<file path="config.mk">
export PLATFORM = ihp-sg13g2
export DESIGN_NAME = bus_master_port
export DESIGN_NICKNAME = d
export VERILOG_FILES = /design/src/rtl/bus_master_port.sv
export SDC_FILE = /design/constraint.sdc
export NUM_CORES = 1
export LEC_CHECK = 0
export ABC_AREA = 1
export BUFFER_PORTS_ARGS = -buffer_cell sg13g2_buf_2
export CORE_UTILIZATION = 34
export DETAILED_ROUTE_END_ITERATION = 12
export GPL_TIMING_DRIVEN = 0
export PLACE_DENSITY_LB_ADDON = 0.2
export RECOVER_POWER = 100
export SLEW_MARGIN = 40
export SYNTH_ARGS = -nofsm -noshare
export SYNTH_HDL_FRONTEND = slang
export SYNTH_SLANG_ARGS = --single-unit
</file>
<file path="constraint.sdc">
create_clock -name CLK -period 1.58 [get_ports CLK]
set_clock_uncertainty 0.2 [all_clocks]
set_input_delay 0.316 -clock CLK [delete_from_list [all_inputs] [get_ports CLK]]
set_output_delay 0.316 -clock CLK [all_outputs]
set_load 0.01 [all_outputs]
</file>
<file path="src/rtl/bus_master_port.sv">
`default_nettype none
// ============================================================================
// bus_master_port : per-master serial bus port (request, address/data shift,
//                   read split, completion). Optional: BUS_MASTER_TIMEOUT_EN.
// Revision        : 1.0 - initial release
// ============================================================================
module bus_master_port #(
    parameter int ADDR_W  = 14,
    parameter int DATA_W  = 8,
    parameter int TIMEOUT = 64
) (
    input  logic              CLK,
    input  logic              RSTN,
    input  logic              M_START,
    input  logic              M_RW,
    input  logic [ADDR_W-1:0] M_ADDR,
    input  logic [DATA_W-1:0] M_WDATA,
    output logic [DATA_W-1:0] M_RDATA,
    output logic              M_DONE,
    output logic              M_ERR,
    output logic              M_BUSY,
    output logic              B_REQ,
    input  logic              B_GRANT,
    output logic              B_UTIL,
    output logic              B_RW,
    output logic              B_TX,
    output logic              B_TX_VALID,
    input  logic              B_RX,
    input  logic              B_RX_VALID,
    input  logic              B_ACK,
    input  logic              B_SPLIT
);
    localparam int SH_W  = (ADDR_W > DATA_W) ? ADDR_W : DATA_W;
    localparam int CNT_W = $clog2(SH_W + 1);

    typedef enum logic [2:0] {
        S_IDLE, S_REQ, S_ADDR, S_ACK_WAIT, S_WDATA, S_SPLIT_WAIT, S_RDATA, S_DONE
    } state_t;

    state_t            r_state, w_next;
    logic              r_rw, r_err;
    logic [SH_W-1:0]   r_sh;
    logic [DATA_W-1:0] r_wdata, r_rx, r_rdata;
    logic [CNT_W-1:0]  r_cnt;
    logic              w_illegal, w_last_addr, w_last_data, w_abort, w_timeout;
    logic              w_util, w_txv, w_rx_take;

    assign w_illegal   = (M_ADDR[ADDR_W-1 -: 2] == 2'b11);
    assign w_last_addr = (r_cnt == CNT_W'(ADDR_W - 1));
    assign w_last_data = (r_cnt == CNT_W'(DATA_W - 1));
    assign w_rx_take   = (r_state == S_RDATA) && B_GRANT && B_RX_VALID;

`ifdef BUS_MASTER_TIMEOUT_EN
    localparam int TMO_W = $clog2(TIMEOUT + 1);
    logic [TMO_W-1:0] r_tmo;

    always_ff @(posedge CLK or negedge RSTN) begin
        if (!RSTN)
            r_tmo <= '0;
        else if (w_next != r_state)
            r_tmo <= '0;
        else if (r_state == S_ACK_WAIT || r_state == S_SPLIT_WAIT)
            r_tmo <= r_tmo + TMO_W'(1);
    end

    assign w_timeout = (r_state == S_ACK_WAIT || r_state == S_SPLIT_WAIT) &&
                       (r_tmo == TMO_W'(TIMEOUT - 1));
`else
    logic w_unused_tmo;
    assign w_unused_tmo = (TIMEOUT != 0);
    assign w_timeout    = 1'b0;
`endif

    always_comb begin
        w_next  = r_state;
        w_abort = 1'b0;
        case (r_state)
            S_IDLE:       if (M_START) w_next = w_illegal ? S_DONE : S_REQ;
            S_REQ:        if (B_GRANT) w_next = S_ADDR;
            S_ADDR: begin
                if (!B_GRANT) begin
                    w_next  = S_DONE;
                    w_abort = 1'b1;
                end else if (w_last_addr) begin
                    w_next = S_ACK_WAIT;
                end
            end
            S_ACK_WAIT: begin
                // Split wins over a same-cycle ACK; only reads may be split.
                if (w_timeout) begin
                    w_next  = S_DONE;
                    w_abort = 1'b1;
                end else if (!r_rw && B_SPLIT) begin
                    w_next = S_SPLIT_WAIT;
                end else if (B_ACK) begin
                    w_next = r_rw ? S_WDATA : S_RDATA;
                end
            end
            S_WDATA: begin
                if (!B_GRANT) begin
                    w_next  = S_DONE;
                    w_abort = 1'b1;
                end else if (w_last_data) begin
                    w_next = S_DONE;
                end
            end
            S_SPLIT_WAIT: begin
                if (w_timeout) begin
                    w_next  = S_DONE;
                    w_abort = 1'b1;
                end else if (B_GRANT && !B_SPLIT) begin
                    w_next = S_RDATA;
                end
            end
            S_RDATA: begin
                if (!B_GRANT) begin
                    w_next  = S_DONE;
                    w_abort = 1'b1;
                end else if (B_RX_VALID && w_last_data) begin
                    w_next = S_DONE;
                end
            end
            S_DONE:       w_next = S_IDLE;
            default:      w_next = S_IDLE;
        endcase
    end

    always_ff @(posedge CLK or negedge RSTN) begin
        if (!RSTN)
            r_state <= S_IDLE;
        else
            r_state <= w_next;
    end

    always_ff @(posedge CLK or negedge RSTN) begin
        if (!RSTN) begin
            r_rw    <= 1'b0;
            r_err   <= 1'b0;
            r_sh    <= '0;
            r_wdata <= '0;
            r_rx    <= '0;
            r_rdata <= '0;
            r_cnt   <= '0;
        end else begin
            if (r_state == S_IDLE && M_START) begin
                r_rw    <= M_RW;
                r_err   <= w_illegal;
                r_sh    <= SH_W'(M_ADDR);
                r_wdata <= M_WDATA;
            end else if (w_abort) begin
                r_err <= 1'b1;
            end

            if (r_state == S_ACK_WAIT && w_next == S_WDATA)
                r_sh <= SH_W'(r_wdata);
            else if (r_state == S_ADDR || r_state == S_WDATA)
                r_sh <= r_sh >> 1;

            // LSB arrives first, so shift in from the top.
            if (w_rx_take) begin
                r_rx <= {B_RX, r_rx[DATA_W-1:1]};
                if (w_last_data)
                    r_rdata <= {B_RX, r_rx[DATA_W-1:1]};
            end

            if (w_next != r_state)
                r_cnt <= '0;
            else if (r_state == S_ADDR || r_state == S_WDATA || w_rx_take)
                r_cnt <= r_cnt + CNT_W'(1);
        end
    end

    assign w_util     = (r_state == S_ADDR) || (r_state == S_ACK_WAIT) ||
                        (r_state == S_WDATA) || (r_state == S_RDATA);
    assign w_txv      = (r_state == S_ADDR) || (r_state == S_WDATA);

    assign B_UTIL     = w_util;
    assign B_REQ      = (r_state == S_REQ) || w_util ||
                        ((r_state == S_SPLIT_WAIT) && !B_SPLIT);
    assign B_RW       = r_rw & w_util;
    assign B_TX_VALID = w_txv;
    assign B_TX       = w_txv & r_sh[0];
    assign M_BUSY     = (r_state != S_IDLE);
    assign M_DONE     = (r_state == S_DONE);
    assign M_ERR      = (r_state == S_DONE) & r_err;
    assign M_RDATA    = r_rdata;

endmodule
`default_nettype wire

</file>
==> reports/results.tsv, run 1 <==
metric	value	unit
clock transition at the registers of the reported paths	0.05	ns
FP Rows	29	
PortBufs	46	
largest net degree at the start of global routing	9	
ANT cells	0	
Critical Path End Type	flip-flop	
clk root buf	buf_4	
Num CTS Buffers	9	
Placer Congestion	0.5022	
outcome	finished, violations left	
reg2reg start	r_state[1]	
tap cells	0	
Synth area leaders	dfrbpq_1 (50%), nand2_1 (14%), mux2_1 (7.3%), o21ai_1 (3.7%), nand4_1 (3.2%)	
Period minus WS final	1.688	ns
setup TNS	-1.270	ns
Worst-Margin Slew	0.2849	ns
Die Y	149.6	um
static leakage	0.4511	uW
fin. max-slew vios	0	
Reg area	0.002259	mm^2
gr ovfl total	0	
setup ws final	-0.1077	ns
Post-route DRC	0	
Initial Utilization	35.69	%
Setup CP Type	reg2reg	
Hold Path Depth	3	
routed wl Metal4	223	um
DP HPWL	6951	um
Combinational Power Share	46.3	%
Critical Path AT	1.60	ns
hold endpoint	r_rw	
full die area	0.02239	mm^2
R2R cell count	14	
Metal3 Routed Length	4699	um
Avg Synthesized Cell Area	15.57	um^2
switching power	1608	uW
Final nets	439	
Seq/Total Area, Yosys	50.43	%
IO Count	47	
Worst-Skew Late Latency	0.23	ns
initial antenna violation count	0	
Filler cells	759	
Metal2 WL	4985	um
Final Hold Vio Count	0	
R2R Path End	r_sh[7]	
Core Area	0.01252	mm^2
Sequential Power Share	44.7	%
die width	149.6	um
Final period util	106.8	%
max cap viols	0	
DRT antenna net count	0	
hold_ws	0.06273	ns
CTS sink count	46	
Synth Register Bits	46	
RSZ-0062 raised after global routing	yes	
multi-input logic area	0.002059	mm^2
Mapped Nets	318	
Ys Warns	1	
P_int	3617	uW
Synth-to-Final Area Change	31.71	%
global-route wire length before repair	15440	um
drt first pass iters	4	
Clock Path Buffers	2	
CP required	1.50	ns
Final setup viols	20	
Worst VDD drop	12.52	mV
Post-Synthesis Cells	287	
via count	2301	
Clk pwr share	9.0	%
reg2reg setup slack	-0.11	ns
GRT Total Usage	6.198	%
CP Max Fanout	8	
CP startpoint kind	flip-flop	
Max Fclk	0.5925	GHz
WL final	9908	um
min-delay src	M_RW	
CTS tree	done	
CTS H-tree lvls	3	
1st-iter DRT viols	120	
share of layout cells above drive strength 1	30.15	%
drt via density	5.640	
Synth cell types	26	
Hold Crit Class	in2reg	
top cell type's share of synthesized area	50.43	%
via count of the first global-routing pass	2469	
post-synth top area cell	dfrbpq_1	
Pwr Density	887.9	mW/mm^2
failing checks	negative setup slack	
max-fanout violation count	0	
switching power share of the total	30.78	%
Slew HR	88.64	%
post-synthesis instance area	0.004469	mm^2
WL per Instance	24.28	um
==> per-layer routing <==
layer	share of wire (%)	up-vias	GRT usage, %
Metal1	-	1222	-
Metal5	0	-	0
Metal4	2.3	0	0
Metal3	47	43	10.41
Metal2	50	1036	14.84
==> worst max-delay path, cell delays in order, from the launching register on <==
cell and delay, ns:
dfrbpq_2 0.20, buf_8 0.08, nor2_2 0.09, nand3_1 0.18, nor2_1 0.11, inv_2 0.06
nand2_1 0.05, nor3_2 0.05, buf_2 0.09, nand2_2 0.06, nand3_1 0.10, buf_2 0.12
buf_8 0.09, nand2_2 0.03, nand2_1 0.04
==> how the worst max path moves through the flow <==
stage / startpoint / end / slack, ns / cells after the start
detailed placement: r_state[1] / r_sh[12] / -0.64 / 16
finish: r_state[1] / r_sh[7] / -0.11 / 14
global placement: r_state[0] / B_TX / -0.31 / 12
global route: r_state[1] / r_sh[7] / -0.23 / 15
CTS: r_state[0] / B_TX / -0.19 / 14
floorplan: r_state[0] / B_TX / 0.005 / 11
==> flip-flops by register name, summed over array words and instances (netlist names) <==
| register | count |
|---|---|
| M_RDATA | 8 |
| r_cnt | 4 |
| r_err | 1 |
| r_rw | 1 |
| r_rx | 7 |
| r_sh | 14 |
| r_state | 3 |
| r_wdata | 8 |
==> cell type report <==
type | count | share of cell area [%]
Multi-Input combinational cell | 205 | 34.99
Inverter | 20 | 2.343
Timing Repair Buffer | 115 | 19.24
Sequential cell | 46 | 38.38
Clock buffer | 9 | 2.219
Buffer | 11 | 2.651
Clock inverter | 2 | 0.1850
==> kinds of logic after synthesis <==
kind of cell              after synthesis  share of synthesized area (%)
xor gates and xnor gates                4                          1.299
muxes                                  18                          7.309
AOI/OAI and AO/OA                      30                          6.532
buffers and inverters                  36                          6.496
and+or+nand+nor                       153                          27.93
DFF                                    46                          50.43
==> synth_stat cells <==
cell,instances
a21o_1,1
a21oi_1,4
a221oi_1,1
a22oi_1,6
and2_1,1
buf_1,8
buf_2,4
buf_4,1
buf_8,3
dfrbpq_1,46
inv_1,19
inv_2,1
mux2_1,18
nand2_1,87
nand2_2,2
nand2b_1,4
nand3_1,15
nand4_1,13
nor2_1,19
nor2_2,2
nor2b_1,3
nor3_1,4
nor3_2,3
o21ai_1,18
xnor2_1,2
xor2_1,2
==> placed cells by master (no fill, tap or decap), types with 3 or more instances in the layout <==
master / synthesis / routed
buf_1: 8 / 63
buf_8: 3 / 10
nor3_1: 4 / 4
nand2b_1: 4 / 4
buf_4: 1 / 10
o21ai_1: 18 / 18
dfrbpq_2: 0 / 3
nor2_2: 2 / 3
mux2_1: 18 / 18
inv_1: 19 / 18
a21oi_1: 4 / 4
buf_16: 0 / 3
nand2_1: 87 / 53
dfrbpq_1: 46 / 43
nand3_1: 15 / 15
nand4_1: 13 / 13
nand2_2: 2 / 36
buf_2: 4 / 49
a22oi_1: 6 / 6
nor3_2: 3 / 3
nor2_1: 19 / 18
==> power groups by stage <==
stage	registers [uW]	clock network (uW)	logic (uW)
6_report	2330	470	2420
3_5_place_dp	2340	0	1700
4_1_cts	2330	488	2370
3_3_place_gp	2340	0	1610
5_1_grt	2370	536	2660
2_1_floorplan	2300	0	1220
==> timing repair <==
item / in CTS / in global routing
gates resized for setup: 73 / 25
endpoints found under the hold margin: 0 / 0
setup endpoints to repair: 45 / 40
pin swaps: 10 / 10
hold buffers: 0 / 0
setup buffers: 42 / 22
==> per-stage QoR <==
stage	utilization, %	power, uW	cells	setup slack (ns)	cell area [um^2]
after floorplan	-	3518	287	0.005332	4469
after global placement	39.02	3945	333	-0.3100	4886
after detailed placement	40.29	4046	355	-0.6375	5046
after CTS	46.36	5186	402	-0.1890	5806
after global routing	47.00	5566	408	-0.2297	5886
final	47.00	5226	408	-0.1077	5886
Note: power is estimated with default switching activity, not from simulation.
==> run 2: changes to the inputs <==
--- a/config.mk
+++ b/config.mk
@@ -16,3 +16,4 @@
 export SYNTH_ARGS = -nofsm -noshare
 export SYNTH_HDL_FRONTEND = slang
 export SYNTH_SLANG_ARGS = --single-unit
+export TNS_END_PERCENT = 10
==> run 2 against run 1 <==
The flow still finishes with violations (negative setup slack). Wire length rose by 1.1%. Via count rose by 2.3%. Worst setup slack got worse by 0.063 ns. Final area rose by 0.12%. Global-route usage barely moved. Sequential power barely moved. Largest cell class unchanged.
==> reports/results.tsv, run 2 (same netlist as run 1, synthesis figures left out) <==
metric	value	unit
outcome	finished, violations left	
failing checks	negative setup slack	
Critical Path Start	r_state[1]	
Num CTS Buffers	9	
IO Count	47	
# hold bufs at CTS	0	
tap cells	0	
Critical Path End Type	output pin	
fin. max-slew vios	0	
drt first pass iters	4	
R2R cell count	16	
CTS tree	done	
Synth-to-Final Area Change	31.87	%
Post-route DRC	0	
Final nets	437	
Worst-Margin Slew	0.2836	ns
Pwr Density	900.0	mW/mm^2
largest net degree at the start of global routing	9	
CP required	1.06	ns
routed wl Metal4	227	um
Setup CP Type	reg2out	
CP Max Fanout	8	
worst slack at placement	-0.6375	ns
Placement Cell Area	0.005046	mm^2
Initial Utilization	35.69	%
Worst VDD drop	12.78	mV
Post-Place Cells	355	
hold endpoint	r_rw	
Placer Congestion	0.5022	
DRT antenna net count	0	
reg2reg setup slack	-0.15	ns
static leakage	0.4508	uW
final std cell area, no fill	0.005893	mm^2
clk root buf	buf_4	
CP startpoint kind	flip-flop	
Critical Path AT	1.23	ns
Final Hold Vio Count	0	
Final setup viols	18	
1st-iter DRT viols	127	
Hold Crit Class	in2reg	
setup ws final	-0.1703	ns
via count of the first global-routing pass	2459	
Metal2 WL	4991	um
R2R Path End	r_sh[6]	
Largest Register	r_sh	
final cell count without fillers	406	
drt via density	5.798	
share of layout cells above drive strength 1	31.53	%
Filler cells	755	
Clock Path Buffers	2	
GRT Total Usage	6.157	%
FP Rows	29	
max cap viols	0	
Period minus WS final	1.750	ns
max-fanout violation count	0	
WL per Instance	24.67	um
Slew HR	88.69	%
multi-input logic area	0.002052	mm^2
PortBufs	46	
hold_ws	0.06055	ns
commonest non-fill, non-tap cells in the layout	nand2_1 (58), buf_1 (53), buf_2 (52)	
Core Area	0.01252	mm^2
min-delay src	M_RW	
global-route wire length before repair	15360	um
most common library cell in the layout ignoring fill and taps	nand2_1	
Final period util	110.8	%
initial antenna violation count	0	
Reg area	0.002259	mm^2
DP HPWL	6951	um
number of flip-flops in the largest register	14	
ANT cells	0	
CTS sink count	46	
setup TNS	-2.098	ns
Die Y	149.6	um
gr ovfl total	0	
Metal3 Routed Length	4786	um
Worst-Skew Late Latency	0.23	ns
WL final	10020	um
die width	149.6	um
RSZ-0062 raised after global routing	yes	
CTS H-tree lvls	3	
full die area	0.02239	mm^2
Max Fclk	0.5713	GHz
via count	2354	
clock transition at the registers of the reported paths	0.05	ns
Hold Path Depth	3	
reg2reg start	r_state[1]	
-- run 2: cell count changes in the layout (fill, tap and decap cells not counted) --
cell | previous run | this run
nand2_1 | 53 | 58
buf_2 | 49 | 52
nor3_2 | 3 | 4
buf_1 | 63 | 53
nor3_1 | 4 | 3
nand2_2 | 36 | 31
buf_16 | 3 | 2
buf_4 | 10 | 14
nor2_1 | 18 | 17
buf_8 | 10 | 12
nor2_2 | 3 | 4
-- run 2: layer usage --
metal	track usage (%)	part of all wire (%)	up-vias
Metal1	-	-	1224
Metal2	14.66	50	1090
Metal3	10.41	48	38
Metal4	0	2.3	2
Metal5	0	0.12	-
-- run 2: worst max path at each step --
stage | to | cells after the start
6_report | B_TX | 12
5_1_grt | B_TX | 12
4_1_cts | B_TX | 14
3_5_place_dp | r_sh[12] | 16
3_3_place_gp | B_TX | 12
2_1_floorplan | B_TX | 11
-- run 2: worst max-delay path, stage by stage (launching register included) --
cell and delay [ns]:
dfrbpq_2 0.20, buf_8 0.08, nor2_2 0.09, nand2_2 0.08, nand2_2 0.05, buf_8 0.07, buf_16 0.06, inv_8 0.02
buf_8 0.07, buf_8 0.07, buf_8 0.07, nor2b_2 0.05, buf_2 0.09
-- run 2: metrics by stage --
stage | utilization (%) | total power (uW)
6_report | 47.06 | 5304
5_1_grt | 47.06 | 5611
4_1_cts | 45.83 | 5119
3_5_place_dp | 40.29 | 4046
3_3_place_gp | 39.02 | 3945
2_1_floorplan | - | 3518
-- run 2: area by class of cell --
cell class                      count  area share (%)
Clock buffer                        9           2.217
Sequential cell                    46           38.33
Timing Repair Buffer              110           18.57
Multi-Input combinational cell    205           34.82
Buffer                             14           3.541
Inverter                           20           2.340
Clock inverter                      2          0.1847
-- run 2: repair_timing --
action | in CTS | in global routing
setup endpoints to repair | 45 | 44
setup buffers | 32 | 14
pin swaps | 11 | 20
gates resized for setup | 67 | 28
-- run 2: where the power goes --
group	internal [uW]	total [uW]	switching (uW)
Sequential	2190	2340	150
Clock	213	476	262
Combinational	1270	2490	1220
